[src/rtl/uart_sys_defs.sv]
// rtl/uart_sys_defs.sv - shared opcodes, widths and state encodings for the UART command path
package uart_sys_defs;

  localparam int DATA_W    = 8;
  localparam int ADDR_W    = 4;
  localparam int ALU_OUT_W = 16;

  localparam logic [DATA_W-1:0] CMD_RF_WR   = 8'hAA;
  localparam logic [DATA_W-1:0] CMD_RF_RD   = 8'hBB;
  localparam logic [DATA_W-1:0] CMD_ALU_OP  = 8'hCC;
  localparam logic [DATA_W-1:0] CMD_ALU_NOP = 8'hDD;

  localparam logic [ADDR_W-1:0] OPA_ADDR = 4'd0;
  localparam logic [ADDR_W-1:0] OPB_ADDR = 4'd1;

  typedef enum logic [3:0] {
    ST_IDLE, ST_WR_ADDR, ST_WR_DATA, ST_RD_ADDR, ST_RD_WAIT,
    ST_OPA, ST_OPB, ST_FUN, ST_ALU_WAIT, ST_TX
  } ctrl_state_e;

  typedef enum logic [1:0] {TX_IDLE, TX_SEND, TX_ACK, TX_DONE} tx_state_e;

endpackage

[src/rtl/cmd_tx_serializer.sv]
// rtl/cmd_tx_serializer.sv - sends a 1- or 2-byte response LSB first using the TX busy handshake
module cmd_tx_serializer
  import uart_sys_defs::*;
(
  input  logic                 clk,
  input  logic                 rst,
  input  logic                 start,
  input  logic [ALU_OUT_W-1:0] word,
  input  logic [1:0]           count,
  input  logic                 tx_busy,
  output logic [DATA_W-1:0]    tx_data,
  output logic                 tx_vld,
  output logic                 done
);

  tx_state_e            state;
  logic [ALU_OUT_W-1:0] shreg;
  logic [1:0]           cnt;

  always_ff @(posedge clk or negedge rst) begin
    if (!rst) begin
      state   <= TX_IDLE;
      shreg   <= '0;
      cnt     <= '0;
      tx_data <= '0;
      tx_vld  <= 1'b0;
      done    <= 1'b0;
    end else begin
      tx_vld <= 1'b0;
      done   <= 1'b0;
      case (state)
        TX_IDLE: if (start) begin
          shreg <= word;
          cnt   <= count;
          state <= TX_SEND;
        end
        TX_SEND: if (!tx_busy) begin
          tx_vld  <= 1'b1;
          tx_data <= shreg[DATA_W-1:0];
          shreg   <= {{DATA_W{1'b0}}, shreg[ALU_OUT_W-1:DATA_W]};
          state   <= TX_ACK;
        end
        // Wait for the transmitter to acknowledge by raising busy before watching it fall.
        TX_ACK: if (tx_busy) state <= TX_DONE;
        TX_DONE: if (!tx_busy) begin
          cnt <= cnt - 2'd1;
          if (cnt == 2'd1) begin
            done  <= 1'b1;
            state <= TX_IDLE;
          end else begin
            state <= TX_SEND;
          end
        end
        default: state <= TX_IDLE;
      endcase
    end
  end

endmodule

[src/rtl/uart_cmd_ctrl.sv]
// rtl/uart_cmd_ctrl.sv - decodes framed UART commands into RF/ALU operations and returns results
module uart_cmd_ctrl
  import uart_sys_defs::*;
(
  input  logic                 CLK,
  input  logic                 RST,
  input  logic [DATA_W-1:0]    RX_P_DATA,
  input  logic                 RX_D_VLD,
  output logic [ADDR_W-1:0]    RF_Address,
  output logic [DATA_W-1:0]    RF_WrData,
  output logic                 RF_WrEn,
  output logic                 RF_RdEn,
  input  logic [DATA_W-1:0]    RF_RdData,
  input  logic                 RF_RdData_VLD,
  output logic [3:0]           ALU_FUN,
  output logic                 ALU_EN,
  output logic                 CLK_GATE_EN,
  input  logic [ALU_OUT_W-1:0] ALU_OUT,
  input  logic                 ALU_OUT_VLD,
  output logic [DATA_W-1:0]    TX_P_DATA,
  output logic                 TX_D_VLD,
  input  logic                 TX_BUSY,
  output logic                 CMD_ERR
);

  ctrl_state_e          state;
  logic [ADDR_W-1:0]    addr_q;
  logic                 tx_start;
  logic [ALU_OUT_W-1:0] tx_word;
  logic [1:0]           tx_count;
  logic                 tx_done;

  always_comb begin
    tx_start = 1'b0;
    tx_word  = '0;
    tx_count = 2'd2;
    if (state == ST_RD_WAIT) begin
      tx_start = RF_RdData_VLD;
      tx_word  = {{(ALU_OUT_W-DATA_W){1'b0}}, RF_RdData};
      tx_count = 2'd1;
    end else if (state == ST_ALU_WAIT) begin
      tx_start = ALU_OUT_VLD;
      tx_word  = ALU_OUT;
    end
  end

  always_ff @(posedge CLK or negedge RST) begin
    if (!RST) begin
      state       <= ST_IDLE;
      addr_q      <= '0;
      RF_Address  <= '0;
      RF_WrData   <= '0;
      RF_WrEn     <= 1'b0;
      RF_RdEn     <= 1'b0;
      ALU_FUN     <= '0;
      ALU_EN      <= 1'b0;
      CLK_GATE_EN <= 1'b0;
      CMD_ERR     <= 1'b0;
    end else begin
      RF_WrEn <= 1'b0;
      RF_RdEn <= 1'b0;
      ALU_EN  <= 1'b0;
      CMD_ERR <= 1'b0;
      case (state)
        ST_IDLE: if (RX_D_VLD) begin
          case (RX_P_DATA)
            CMD_RF_WR:   state <= ST_WR_ADDR;
            CMD_RF_RD:   state <= ST_RD_ADDR;
            CMD_ALU_OP:  state <= ST_OPA;
            CMD_ALU_NOP: state <= ST_FUN;
            default:     CMD_ERR <= 1'b1;
          endcase
        end
        ST_WR_ADDR: if (RX_D_VLD) begin
          addr_q <= RX_P_DATA[ADDR_W-1:0];
          state  <= ST_WR_DATA;
        end
        ST_WR_DATA: if (RX_D_VLD) begin
          RF_Address <= addr_q;
          RF_WrData  <= RX_P_DATA;
          RF_WrEn    <= 1'b1;
          state      <= ST_IDLE;
        end
        ST_RD_ADDR: if (RX_D_VLD) begin
          RF_Address <= RX_P_DATA[ADDR_W-1:0];
          RF_RdEn    <= 1'b1;
          state      <= ST_RD_WAIT;
        end
        ST_OPA: if (RX_D_VLD) begin
          RF_Address <= OPA_ADDR;
          RF_WrData  <= RX_P_DATA;
          RF_WrEn    <= 1'b1;
          state      <= ST_OPB;
        end
        ST_OPB: if (RX_D_VLD) begin
          RF_Address <= OPB_ADDR;
          RF_WrData  <= RX_P_DATA;
          RF_WrEn    <= 1'b1;
          state      <= ST_FUN;
        end
        ST_FUN: if (RX_D_VLD) begin
          ALU_FUN     <= RX_P_DATA[3:0];
          ALU_EN      <= 1'b1;
          CLK_GATE_EN <= 1'b1;
          state       <= ST_ALU_WAIT;
        end
        // Bytes arriving while a response is pending are dropped, not queued.
        ST_RD_WAIT: begin
          CMD_ERR <= RX_D_VLD;
          if (RF_RdData_VLD) state <= ST_TX;
        end
        ST_ALU_WAIT: begin
          CMD_ERR <= RX_D_VLD;
          if (ALU_OUT_VLD) begin
            CLK_GATE_EN <= 1'b0;
            state       <= ST_TX;
          end
        end
        ST_TX: begin
          CMD_ERR <= RX_D_VLD;
          if (tx_done) state <= ST_IDLE;
        end
        default: state <= ST_IDLE;
      endcase
    end
  end

  cmd_tx_serializer u_tx (
    .clk     (CLK),
    .rst     (RST),
    .start   (tx_start),
    .word    (tx_word),
    .count   (tx_count),
    .tx_busy (TX_BUSY),
    .tx_data (TX_P_DATA),
    .tx_vld  (TX_D_VLD),
    .done    (tx_done)
  );

endmodule

[config.mk]
export PLATFORM = ihp-sg13g2
export DESIGN_NAME = uart_cmd_ctrl
export DESIGN_NICKNAME = d
export VERILOG_FILES = /design/src/rtl/uart_sys_defs.sv /design/src/rtl/cmd_tx_serializer.sv /design/src/rtl/uart_cmd_ctrl.sv
export SDC_FILE = /design/constraint.sdc
export NUM_CORES = 1
export LEC_CHECK = 0
export CAP_MARGIN = 5
export CORE_ASPECT_RATIO = 1.2
export CORE_MARGIN = 25
export CORE_UTILIZATION = 61
export CTS_CLUSTER_DIAMETER = 150
export DETAILED_ROUTE_END_ITERATION = 6
export DONT_BUFFER_PORTS = 1
export PLACE_DENSITY = 0.81
export RECOVER_POWER = 100
export SLEW_MARGIN = 30
export SYNTH_ARGS = -nofsm -noshare
export SYNTH_HDL_FRONTEND = slang
export SYNTH_SLANG_ARGS = --single-unit
[constraint.sdc]
create_clock -name CLK -period 1.32 [get_ports CLK]
set_input_delay 0.132 -clock CLK [delete_from_list [all_inputs] [get_ports CLK]]
set_output_delay 0.132 -clock CLK [all_outputs]
set_load 0.01 [all_outputs]
[ihp-sg13g2_excerpts/config.mk]
# From ihp-sg13g2/config.mk (excerpt)
# The design's config.mk overrides what is set with ?=.
export DONT_USE_CELLS += \
sg13g2_lgcp_1 \
sg13g2_sighold \
sg13g2_slgcp_1 \
sg13g2_dfrbp_2
export MIN_ROUTING_LAYER    ?= Metal2
export MAX_ROUTING_LAYER    ?= Metal5
[ihp-sg13g2_excerpts/tech.lef]
# From ihp-sg13g2/lef/sg13g2_tech.lef (excerpt)
LAYER Metal2
  TYPE ROUTING ;
  DIRECTION VERTICAL ;
  PITCH 0.48 ;
  WIDTH 0.20 ;
END Metal2
LAYER Metal3
  TYPE ROUTING ;
  DIRECTION HORIZONTAL ;
  PITCH 0.42 ;
  WIDTH 0.20 ;
END Metal3
LAYER Metal4
  TYPE ROUTING ;
  DIRECTION VERTICAL ;
  PITCH 0.48 ;
  WIDTH 0.20 ;
END Metal4
LAYER Metal5
  TYPE ROUTING ;
  DIRECTION HORIZONTAL ;
  PITCH 0.42 ;
  WIDTH 0.20 ;
END Metal5
# From ihp-sg13g2/lef/sg13g2_stdcell.lef (excerpt)
SITE CoreSite
  CLASS CORE ;
  SIZE 0.48 BY 3.78 ;
END CoreSite
[ihp-sg13g2_excerpts/setRC.tcl]
# From ihp-sg13g2/setRC.tcl (excerpt)
# kohm/um and pF/um, for estimates until the routed wires are extracted.
set_layer_rc -layer Metal2 -resistance 2.53519E-03 -capacitance 1.69121E-04
set_layer_rc -layer Metal3 -resistance 1.54329E-03 -capacitance 1.82832E-04
set_layer_rc -layer Metal4 -resistance 6.31424E-04 -capacitance 1.66454E-04
set_layer_rc -layer Metal5 -resistance 6.84051E-04 -capacitance 8.57431E-05
set_wire_rc -signal -resistance 2.07259E-03 -capacitance 1.73072E-04
set_wire_rc -clock -resistance 2.48603E-03 -capacitance 1.44812E-04
[ihp-sg13g2_excerpts/cells.lib]
/* Parts of the Liberty data used for synthesis and timing (excerpt, values as in the source).
   Cells: for some kinds of gate, the type with the most instances after synthesis of the first run.
   It also covers part of the worst setup path after synthesis of the first run. Delay tables are
   given for some arcs of that path, cut to the rows and columns near its slews and loads. Of an
   arc's conditions, only those that set its delay on the path are kept. Further tables are
   examples, with their first few index points only. Everything else is left out. */
/* ihp-sg13g2/lib/sg13g2_stdcell_typ_1p20V_25C.lib */
library (sg13g2_stdcell_typ_1p20V_25C) {
  delay_model : table_lookup;
  capacitive_load_unit (1,pf);
  leakage_power_unit : "1pW";
  time_unit : "1ns";
  voltage_unit : "1V";
  nom_temperature : 25;
  nom_voltage : 1.2;
  operating_conditions (sg13g2_stdcell_typ_1p20V_25C) {
    process : 1;
    temperature : 25;
    voltage : 1.2;
  }
  power_lut_template (POWER_7x7ds1) {
    variable_1 : input_transition_time;
    variable_2 : total_output_net_capacitance;
  }
  lu_table_template (TIMING_DELAY_7x7ds1) {
    variable_1 : input_net_transition;
    variable_2 : total_output_net_capacitance;
  }
  power_lut_template (passive_POWER_7x1ds1) {
    variable_1 : input_transition_time;
  }
  cell (sg13g2_a21o_2) {
    area : 14.5152;
    pin (X) {
      direction : "output";
      function : "((A1*A2)+B1)";
      timing () {
        related_pin : "B1";
        timing_sense : positive_unate;
        timing_type : combinational;
        when : "(A1 * !A2)";
        cell_fall (TIMING_DELAY_7x7ds1) {
          index_1 ("0.0186, 0.0966");
          index_2 ("0.001, 0.0468");
          values ( \
            "0.115742, 0.192986", \
            "0.149941, 0.227516" \
          );
        }
      }
    }
    pin (A1) {
      direction : "input";
      capacitance : 0.00289873;
    }
    pin (A2) {
      direction : "input";
      capacitance : 0.00289238;
    }
    pin (B1) {
      direction : "input";
      capacitance : 0.00274853;
    }
  }
  cell (sg13g2_a21oi_1) {
    area : 9.072;
    cell_leakage_power : 114.477;
    pin (Y) {
      direction : "output";
      function : "!((A1*A2)+B1)";
    }
    pin (A1) {
      direction : "input";
      capacitance : 0.00301392;
    }
    pin (A2) {
      direction : "input";
      capacitance : 0.00304949;
    }
    pin (B1) {
      direction : "input";
      capacitance : 0.00287829;
    }
  }
  cell (sg13g2_a21oi_2) {
    area : 14.5152;
    pin (Y) {
      direction : "output";
      function : "!((A1*A2)+B1)";
      timing () {
        related_pin : "A2";
        timing_sense : negative_unate;
        timing_type : combinational;
        cell_rise (TIMING_DELAY_7x7ds1) {
          index_1 ("0.0186, 0.0966");
          index_2 ("0.001, 0.0468");
          values ( \
            "0.0509954, 0.185723", \
            "0.0785486, 0.218856" \
          );
        }
      }
    }
    pin (A1) {
      direction : "input";
      capacitance : 0.00581304;
    }
    pin (A2) {
      direction : "input";
      capacitance : 0.00608028;
    }
    pin (B1) {
      direction : "input";
      capacitance : 0.00564011;
    }
  }
  cell (sg13g2_buf_8) {
    area : 23.5872;
    pin (X) {
      direction : "output";
      function : "A";
      timing () {
        related_pin : "A";
        timing_sense : positive_unate;
        timing_type : combinational;
        cell_fall (TIMING_DELAY_7x7ds1) {
          index_1 ("0.0186, 0.0966");
          index_2 ("0.001, 0.1872, 0.312");
          values ( \
            "0.0630408, 0.128584, 0.164302", \
            "0.100198, 0.166951, 0.202729" \
          );
        }
      }
    }
    pin (A) {
      direction : "input";
      capacitance : 0.00856578;
    }
  }
  cell (sg13g2_dfrbpq_1) {
    area : 48.9888;
    cell_leakage_power : 510.516;
    pin (Q) {
      direction : "output";
      function : "IQ";
      timing () {
        related_pin : "CLK";
        timing_sense : non_unate;
        timing_type : rising_edge;
        cell_fall (TIMING_DELAY_7x7ds1) {
          index_1 ("0.0186, 0.0966, 0.174");
          index_2 ("0.001, 0.0234");
          values ( \
            "0.154285, 0.209118", \
            "0.191894, 0.246853", \
            "0.217177, 0.272107" \
          );
        }
      }
    }
    pin (CLK) {
      direction : "input";
      capacitance : 0.00276968;
      internal_power () {
        rise_power (passive_POWER_7x1ds1) {
          index_1 ("0.0186, 0.0966");
          values ( \
            "0.0110468, 0.0106605" \
          );
        }
      }
    }
    pin (D) {
      direction : "input";
      capacitance : 0.00141962;
    }
    pin (RESET_B) {
      direction : "input";
      capacitance : 0.00508666;
    }
    ff (IQ,IQN) {
      clear : "RESET_B'";
      clocked_on : "CLK";
      next_state : "D";
    }
  }
  cell (sg13g2_mux2_1) {
    area : 18.144;
    cell_leakage_power : 246.339;
    pin (X) {
      direction : "output";
      function : "(!S*A0)+(S*A1)";
      timing () {
        related_pin : "S";
        timing_sense : negative_unate;
        timing_type : combinational;
        when : "(A0 * !A1)";
        cell_fall (TIMING_DELAY_7x7ds1) {
          index_1 ("0.174, 0.3294");
          index_2 ("0.001, 0.0234");
          values ( \
            "0.193266, 0.259153", \
            "0.223782, 0.289763" \
          );
        }
      }
      internal_power () {
        related_pin : "S";
        rise_power (POWER_7x7ds1) {
          index_1 ("0.0186, 0.0966");
          index_2 ("0.001, 0.0234, 0.039");
          values ( \
            "0.00907677, 0.00945737, 0.00948487", \
            "0.00898543, 0.00934673, 0.00940513" \
          );
        }
      }
    }
    pin (A0) {
      direction : "input";
      capacitance : 0.00278055;
    }
    pin (A1) {
      direction : "input";
      capacitance : 0.00288461;
    }
    pin (S) {
      direction : "input";
      capacitance : 0.00505031;
    }
  }
  cell (sg13g2_nor2_1) {
    area : 7.2576;
    cell_leakage_power : 82.9235;
    pin (Y) {
      direction : "output";
      function : "!(A+B)";
    }
    pin (A) {
      direction : "input";
      capacitance : 0.00304068;
    }
    pin (B) {
      direction : "input";
      capacitance : 0.00291906;
    }
  }
  cell (sg13g2_o21ai_1) {
    area : 9.072;
    cell_leakage_power : 126.64;
    pin (Y) {
      direction : "output";
      function : "!((A1+A2)*B1)";
    }
    pin (A1) {
      direction : "input";
      capacitance : 0.00337155;
    }
    pin (A2) {
      direction : "input";
      capacitance : 0.0033406;
    }
    pin (B1) {
      direction : "input";
      capacitance : 0.00320963;
    }
  }
  cell (sg13g2_or3_1) {
    area : 12.7008;
    pin (X) {
      direction : "output";
      function : "(A+B+C)";
      timing () {
        related_pin : "A";
        timing_sense : positive_unate;
        timing_type : combinational;
        cell_fall (TIMING_DELAY_7x7ds1) {
          index_1 ("0.0186, 0.0966");
          index_2 ("0.001, 0.0234, 0.039");
          values ( \
            "0.132965, 0.207909, 0.245782", \
            "0.159973, 0.235072, 0.273302" \
          );
        }
      }
    }
    pin (A) {
      direction : "input";
      capacitance : 0.00259423;
    }
    pin (B) {
      direction : "input";
      capacitance : 0.00252763;
    }
    pin (C) {
      direction : "input";
      capacitance : 0.00240308;
    }
  }
}
* Word level (Yosys, flattened, before mapping)
Cells that the tools add are included.
** Word-level totals
- Flip-flop bits (word level) :: 59
- Output and inout port bits :: 30
- Word-level logic and storage cells :: 117
** Cells by class
- Add/subtract/negate cells :: 1
- Eq/ne operators :: 32
- Mux-type cells :: 48
- Bitwise logic cells :: 1
- Reduce and logical (&&, ||, !) cells :: 19
** Operator list (number)
- $mux 16 :: 4
- $mux 4 :: 13
- $pmux 4 s10 :: 1
- $eq 8x8->1 const B :: 4
- $pmux 16 s2 :: 1
- $pmux 4 s4 :: 2
- $ne 2x2->1 const B :: 13
- $eq 4x3->1 const B :: 4
- $mux 1 :: 16
- $mux 2 :: 7
- $reduce_and 11->1 :: 1
- $reduce_and 3->1 :: 3
- $eq 4x2->1 const B :: 2
- $eq 4x4->1 const B :: 2
- $pmux 2 s4 :: 1
- $reduce_and 2->1 :: 4
- $reduce_bool 2->1 :: 3
- $reduce_or 3->1 :: 2
- $ne 5x5->1 const B :: 1
- $reduce_and 5->1 :: 1
- $eq 2x1->1 const B :: 2
- $eq 2x2->1 const B :: 2
- $eq 4x1->1 const B :: 1
- $logic_not 4->1 :: 1
- 9 further kinds :: 10

* Longest topological paths before layout
Gate-level depths: netlist of the first run.
- Word-level depth :: 5
- Depth in mapped cells :: 8

* By module
From an unflattened synthesis of the first run, not the netlist that was laid out.
** Second synthesis, totals
- Cell total of the unflattened synthesis :: 289
- Area total of the unflattened synthesis :: 5489.7 µm²
** By module, submodules not included
- uart_cmd_ctrl :: instances 1, cells each 175, area each 3027.6 µm², seq. area each 1420.7 µm²
- cmd_tx_serializer :: instances 1, cells each 114, area each 2462.1 µm², seq. area each 1469.7 µm²

* Worst setup path after synthesis of the first run
No wires, ideal clock.
- Kind :: reg-to-reg
- Start point :: reg state[0]
- End point :: reg u_tx.shreg[0]
- Arrival :: 941 ps
- Slack :: 257 ps
- Cell stages (with the launch flop) :: 6
- Cell sequence :: dfrbpq_1 -> buf_8 -> or3_1 -> a21o_2 -> a21oi_2 -> mux2_1
** On the way
- Word-level cells in the longest chain between the ends :: 5
- Elaborated cells between the ends (all ways) :: 10
** RTL lines
- from (decl) :: line uart_cmd_ctrl.sv:26 : ctrl_state_e state;
- from (signal assigned) :: line uart_cmd_ctrl.sv:49 : state <= ST_IDLE;
- from (signal assigned) :: line uart_cmd_ctrl.sv:67 : CMD_RF_WR: state <= ST_WR_ADDR;
- from (signal assigned) :: line uart_cmd_ctrl.sv:68 : CMD_RF_RD: state <= ST_RD_ADDR;
- $eq 4x4->1 :: line uart_cmd_ctrl.sv:41 : end else if (state == ST_ALU_WAIT) begin
- $mux 16 or $mux 1 (tied branches) :: line uart_cmd_ctrl.sv:41
- $mux 16 or $mux 1 (tied branches) :: line uart_cmd_ctrl.sv:37 : if (state == ST_RD_WAIT) begin
- $mux 16 or $ne 2x2->1 (tied branches)
- $pmux 16 s2 or $reduce_and 3->1 (tied branches)
- to (signal assigned) :: line cmd_tx_serializer.sv:33 : shreg <= word;
- to (signal assigned) :: line cmd_tx_serializer.sv:40 : shreg <= {{DATA_W{1'b0}}, shreg[ALU_OUT_W-1:DATA_W]};
- to (decl) :: line cmd_tx_serializer.sv:17 : logic [ALU_OUT_W-1:0] shreg;
Several ways; a longest one is shown, not always the timed one. The select of a mux whose other input is x is not followed.
A chain may end at the register's enable or synchronous reset.

* Final worst setup path of the first run
- Start point :: reg state[3]
- End point :: reg u_tx.shreg[3]
Same word-level chain as after synthesis.

* The excerpt's cells in the synthesized netlist of the first run
** Instances and area
- dfrbpq_1 :: number 59, area 2890.3 µm²
- mux2_1 :: number 29, area 526.2 µm²
- nor2_1 :: number 26, area 188.7 µm²
- o21ai_1 :: number 23, area 208.7 µm²
- a21oi_1 :: number 20, area 181.4 µm²
- buf_8 :: number 3, area 70.8 µm²
- a21o_2 :: number 1, area 14.5 µm²
- a21oi_2 :: number 1, area 14.5 µm²
- or3_1 :: number 1, area 12.7 µm²
- other types (22) :: number 112, area 1051.7 µm²
- all cells :: number 275, area 5159.5 µm²

* Worst setup path after synthesis of the first run, arc by arc
No wires, ideal clock.
** Launch
- Kind :: reg-to-reg
- Clock arrival at the launching flip-flop :: 0.0000 ns
** Arc by arc
- dfrbpq_1 :: pins CLK to Q, edges rise to fall, slew at the input 0.0000 ns, load 0.0165 pF, arc delay 0.1833 ns
- buf_8 :: pins A to X, edges fall to fall, slew at the input 0.0590 ns, load 0.0282 pF, arc delay 0.0919 ns
- or3_1 :: pins A to X, edges fall to fall, slew at the input 0.0274 ns, load 0.0027 pF, arc delay 0.1417 ns
- a21o_2 :: pins B1 to X, edges fall to fall, slew at the input 0.0338 ns, load 0.0148 pF, arc delay 0.1457 ns
- a21oi_2 :: pins A2 to Y, edges fall to rise, slew at the input 0.0483 ns, load 0.0408 pF, arc delay 0.1803 ns
- mux2_1 :: pins S to X, edges rise to fall, slew at the input 0.1925 ns, load 0.0014 pF, arc delay 0.1982 ns
** At the end point
- Arrival :: 0.9411 ns
- Data required time :: 1.1982 ns
- Slack :: 0.2571 ns

==> results of run 1 <==
## placed cells by master, fill, tap and decap left out, types with 7 or more instances in the layout
master / count
a21oi_1: 20
a22oi_1: 16
and2_1: 7
buf_1: 15
buf_8: 16
dfrbpq_1: 59
dlygate4sd3_1: 21
inv_1: 22
mux2_1: 29
nand2_1: 20
nand2b_1: 10
nand3_1: 7
nor2_1: 26
o21ai_1: 23
## sequential cells by signal, summed over array words and instances, names as in the netlist, 2 cells and up
register	cells
u_tx.state	2
RF_Address	4
state	4
u_tx.shreg	16
addr_q	4
u_tx.tx_data	8
RF_WrData	8
ALU_FUN	4
u_tx.cnt	2
## per-layer routing
metal | up-vias | share of wire, %
Metal1 | 1088 | -
Metal2 | 979 | 52
Metal3 | 62 | 44
Metal4 | 0 | 4.2
Metal5 | - | 0
## how the worst max path moves through the flow
stage	end	slack, ns	startpoint
3_5_place_dp	state[2]	0.13	state[1]
4_1_cts	RF_Address[1]	0.12	state[0]
2_1_floorplan	u_tx.shreg[0]	0.26	state[0]
6_report	u_tx.shreg[3]	0.11	state[3]
5_1_grt	u_tx.shreg[7]	0.008	state[3]
3_3_place_gp	state[2]	0.13	state[2]
## power by group
group / total, µW / switching (µW) / internal (µW)
sequential: 3750 / 374 / 3380
combinational: 1360 / 678 / 680
clock: 1410 / 493 / 921
total: 6520 / 1550 / 4980
## layout make-up
class | count | area (µm²)
clock inverters | 5 | 27.2
clock buffers | 17 | 392
fillers | 343 | 2340
multi-input cells | 184 | 1980
repair buffers | 40 | 488
flip-flops and latches | 59 | 2890
inverters | 17 | 92.5
## per-stage QoR
step           util [%]  instance area (µm²)  cells  total power (µW)
2_1_floorplan         -                 5160    275              4820
4_1_cts            71.3                 5850    320              6540
3_3_place_gp       62.0                 5090    277              5010
3_5_place_dp       62.0                 5090    277              5060
5_1_grt            71.5                 5870    322              6880
6_report           71.5                 5870    322              6520
## what timing repair did
item	CTS	global route
hold buffers	21	1
hold endpoints to repair	93	59
setup buffers	0	1
gates resized for setup	0	3
setup endpoints to repair	0	14
## kinds of logic (layout without fill, tap and decap cells)
logic type	count (synthesis)	in the layout	synth area share, %
xor+xnor	3	3	0.844
flops	59	59	56.0
mux	29	29	10.2
compound gates	66	66	12.8
simple gates	86	86	14.5
buf+inv	32	79	5.66
==> qor.csv, run 1 <==
stage,metric,value,unit
grt,grt_use_total,7.00,%
min_path,worstHoldStart,TX_BUSY,
grt,grt_overflow,0,
route,route.metal4.wl,400,µm
power,peakVddDrop,6.20,mV
yosys,synth_common_cells,"dfrbpq_1 (59), mux2_1 (29), nor2_1 (26), o21ai_1 (23)",
route,wl_metal3,4180,µm
critical_path,cp_num_buf_inv,1,
floorplanning,start_util,62.9,%
floorplanning,die_x,134,µm
yosys,netlist_top_cells_area,"dfrbpq_1 (56%), mux2_1 (10%), o21ai_1 (4.0%)",
yosys,syn-cell-area,5160,µm²
critical_path,r2r-end,u_tx.shreg[3],
cts,clk_pin_slew,0.03,ns
sta,final_hold_viol_count,0,
place,gp_congestion,0.532,
sta,drv_fanout,2,
floorplanning,core,8210,µm²
floorplanning,tap_cells,0,
run_status,status,"finished, violations left",
yosys,synth.top_cell.area_share,56.0,%
route,routed_wl,9570,µm
power,p_leak,0.191,µW
route,wl_metal2,4980,µm
min_path,holdPathStages,2,
critical_path,cp.required,1.53,ns
sta,setup_viol,0,
sta,post-route-period-util,91.7,%
critical_path,rr_worst_depth,6,
run_status,violations,max-fanout violations,
critical_path,path_depth,6,
finish,finish.net_count,357,
critical_path,critPathLaunchType,register,
critical_path,rr_startpoint,state[3],
critical_path,crit_path_end_kind,register,
critical_path,critPathMaxFanout,8,
route,drt_first_pass_iters,4,
cts,cts_tree,built,
cts,cts.path.max_buffers,2,
cts,htree_levels,4,
grt,grt_max_degree,60,
sta,min_period,1.21,ns
place,port_buffers,0,
route,viasPerCell,6.61,
cts,clkLatencyLatePin,0.33,ns
yosys,synth_top_area_cell,dfrbpq_1,
yosys,synth_most_common_cell,dfrbpq_1,
yosys,synth_cell_types,31,
sta,tightest_slew,0.787,ns
grt,antenna_found_initial,0,
cts,clockRootBuffer,buf_4,
sta,finalSetupTns,0,ns
sta,hold_slack,0.0179,ns
grt,grt_pass1_vias,2173,
yosys,synth-seq-cells,59,
grt,metal2_usage,18.2,%
place,dp_hpwl,6770,µm
sta,final_max_slew_viol_count,0,
floorplanning,die_area,20200,µm²
route,drt-initial-drc-count,189,
critical_path,crit_chain,nor2b_2 > and2_1 > buf_1 > a22oi_1 > a21oi_1 > mux2_1,
yosys,yosysWarnings,1,
grt,grt_pass1_wl,15200,µm
yosys,synth_fp_nets,313,
route,routedWlPerCell,29.7,µm
finish,antenna_cells,0,
sta,fin_ws,0.110,ns
grt,grt_util_metal3,10.6,%
floorplanning,pin_count,68,
route,vias,2129,
yosys,avgSynthCellArea,18.8,µm²
min_path,holdPathEnd,u_tx.state[1],
sta,rsz0062_at_grt,false,
route,antenna_left,0,
floorplanning,rows,26,
critical_path,slowest_delay,0.25,ns
critical_path,path_delay_family,simple AND/OR/NAND/NOR gates,
sta,clock.fmax,0.826,GHz
min_path,hold_path.class,primary input to register,
grt,busiest_layer,Metal2,
finish,syn_to_final_growth,13.8,%
run,maxCapViolCount,0,
route,drcViolationCount,0,
cts,clock_sinks,59,
sta,fin_worst_skew,0.00223,ns
floorplanning,die_h,151,µm
yosys,synth_ff_type,dfrbpq_1,
yosys,synthCells,275,
critical_path,rrSetupSlack,0.11,ns
critical_path,worstSetupPathType,register to register,
grt,use_metal4,0.0939,%
critical_path,cp.arrival,1.42,ns
yosys,ys_seq_area_share,56.0,%
place,dpl_worst_slack,0.133,ns
finish,layout-drive-gt1-share,8.70,%
power,power_density,1110,nW/µm²
cts,numCtsBuffers,17,
sta,slew_headroom,68.6,%
critical_path,cpMaxStageDelayCell,dfrbpq_1,
(Power assumes the default switching activity.)
==> run 2, diff against run 1 <==
Settings changed: CORE_UTILIZATION 61 to 65, PLACE_DENSITY 0.81 to 0.88.
Clock period 1.32 ns to 1.54 ns, I/O delays scaled along.
==> run 2 against run 1 <==
The flow still finishes with violations (max-fanout violations). Largest power group unchanged. Global-route usage rose by 0.40 points. Highest routed layer unchanged. Sequential share of layout area rose by 0.45 points. Sequential power fell by 14%.
==> qor.csv, run 2 (same netlist as run 1, synthesis figures left out) <==
stage,metric,value,unit,change
floorplanning,pin_count,68,,unchanged
cts,cts_resized,0,,unchanged
cts,htree_levels,4,,unchanged
power,p_leak,0.162,µW,was 0.191 µW
grt,grt_pass1_vias,2160,,was 2173
min_path,holdPathStages,3,,was 2
sta,setup_viol,0,,unchanged
route,antenna_left,0,,unchanged
route,drt_first_pass_iters,4,,unchanged
critical_path,critPathLaunchType,register,,unchanged
critical_path,rr_startpoint,state[2],,was state[3]
floorplanning,die_h,148,µm,was 151 µm
route,viasPerCell,6.72,,was 6.61
finish,syn_to_final_growth,12.8,%,was 13.8%
power,peakVddDrop,14.6,mV,was 6.20 mV
finish,reg_top3,"u_tx.shreg: 16 flops, RF_WrData: 8 flops, u_tx.tx_data: 8 flops",,unchanged
finish,multi_input_area,1960,µm²,was 1980 µm²
finish,antenna_cells,0,,unchanged
min_path,hold_path.class,primary input to register,,unchanged
min_path,worstHoldStart,RF_RdData_VLD,,was TX_BUSY
floorplanning,die_x,131,µm,was 134 µm
route,drcViolationCount,0,,unchanged
finish,largest_register_ff_count,16,,unchanged
grt,grt_pass1_wl,15600,µm,was 15200 µm
critical_path,rr_worst_depth,7,,was 6
sta,post-route-period-util,88.0,%,was 91.7%
cts,clock_sinks,59,,unchanged
sta,tightest_slew,0.944,ns,was 0.787 ns
critical_path,cp.required,1.74,ns,was 1.53 ns
cts,cts_hold_buf,20,,was 21
grt,grt_max_degree,60,,unchanged
place,dp_hpwl,6980,µm,was 6770 µm
critical_path,cp.arrival,1.56,ns,was 1.42 ns
finish,largest-register,u_tx.shreg,,unchanged
critical_path,worstSetupPathType,register to register,,unchanged
run_status,status,"finished, violations left",,unchanged
finish,layoutNonFillerInstCount,319,,was 322
floorplanning,core,7620,µm²,was 8210 µm²
finish,final_util,76.4,%,was 71.5%
cts,clk_pin_slew,0.03,ns,about the same
route,routed_wl,10100,µm,was 9570 µm
sta,rsz0062_at_grt,false,,unchanged
critical_path,startpoint,state[2],,was state[3]
finish,seqCellArea,2890,µm²,unchanged
run_status,violations,max-fanout violations,,unchanged
power,power_density,964,nW/µm²,was 1110 nW/µm²
cts,postCtsSetupBuffers,0,,unchanged
finish,layout_common_cells,"dfrbpq_1 (59), mux2_1 (29), nor2_1 (27)",,"was dfrbpq_1 (59), mux2_1 (29), nor2_1 (26)"
sta,final_hold_viol_count,0,,unchanged
floorplanning,rows,25,,was 26
cts,clkLatencyLatePin,0.33,ns,about the same
grt,antenna_found_initial,0,,unchanged
critical_path,crit_path_end_kind,register,,unchanged
cts,cts_tree,built,,unchanged
sta,clock.fmax,0.738,GHz,was 0.826 GHz
grt,grt_use_total,7.40,%,was 7.00%
sta,finalSetupTns,0,ns,unchanged
sta,drv_fanout,3,,was 2
floorplanning,tap_cells,0,,unchanged
floorplanning,die_area,19400,µm²,was 20200 µm²
route,routedWlPerCell,31.5,µm,was 29.7 µm
route,vias,2144,,was 2129
run,maxCapViolCount,0,,unchanged
cts,cts.path.max_buffers,2,,unchanged
floorplanning,start_util,67.7,%,was 62.9%
finish,nFillCells,278,,was 343
place,gp_congestion,0.538,,was 0.532
critical_path,critPathMaxFanout,8,,unchanged
cts,numCtsBuffers,17,,unchanged
route,drt-initial-drc-count,213,,was 189
grt,grt_overflow,0,,unchanged
cts,clockRootBuffer,buf_4,,unchanged
sta,final_max_slew_viol_count,0,,unchanged
sta,slew_headroom,62.4,%,was 68.6%
place,port_buffers,0,,unchanged
finish,layout-drive-gt1-share,5.96,%,was 8.70%
place,dp_cells,275,,was 277
sta,fin_worst_skew,0.00681,ns,was 0.00223 ns
sta,min_period,1.36,ns,was 1.21 ns
finish,finish.net_count,354,,was 357
finish,final_common_cell,dfrbpq_1,,unchanged
## run 2: cell type report
type                       count  share of cell area [%]
clock inverter                 5                   0.468
timing repair buffer          37                    7.89
multi-input combinational    184                    33.6
inverter                      17                    1.59
sequential                    59                    49.7
clock buffer                  17                    6.74
## run 2: worst paths after layout
kind	end	slack (ns)
worst min-delay path	u_tx.cnt[1]	0.03
worst min register to register	u_tx.shreg[14]	0.29
min in group asynchronous	u_tx.shreg[8]	0.83
worst max register to register	u_tx.shreg[5]	0.18
worst max-delay path	u_tx.shreg[5]	0.18
max in group asynchronous	RF_WrData[7]	0.63
## run 2: power by group
part           switching [µW]  internal, µW
Combinational             602           562
Sequential                330          2890
Clock                     432           790
Total                    1360          4250
## run 2: routing by layer
metal / up-vias / share of wire, % / track usage, % / routed length (µm)
Metal5: - / 0 / 0 / 0
Metal3: 83 / 43 / 11.2 / 4320
Metal2: 977 / 52 / 19.1 / 5210
Metal1: 1084 / - / - / -
Metal4: 0 / 5.3 / 0.191 / 529
## run 2: critical path, cell delays in order, from the launching register on
cell and delay (ns):
dfrbpq_1 0.21, buf_1 0.13, nor2b_1 0.13, and2_1 0.18, buf_1 0.21, a22oi_1 0.14
a21oi_1 0.11, mux2_1 0.12
## run 2: per-stage QoR
step	worst slack (ns)	cell area [µm²]	power [µW]	hold slack, ns
final	0.185	5820	5610	0.0273
after global routing	0.0673	5820	5910	0.0178
after CTS	0.268	5820	5610	-0.0624
after detailed placement	0.287	5070	4340	0.235
after global placement	0.348	5070	4270	0.231
after floorplan	0.477	5160	4130	0.226
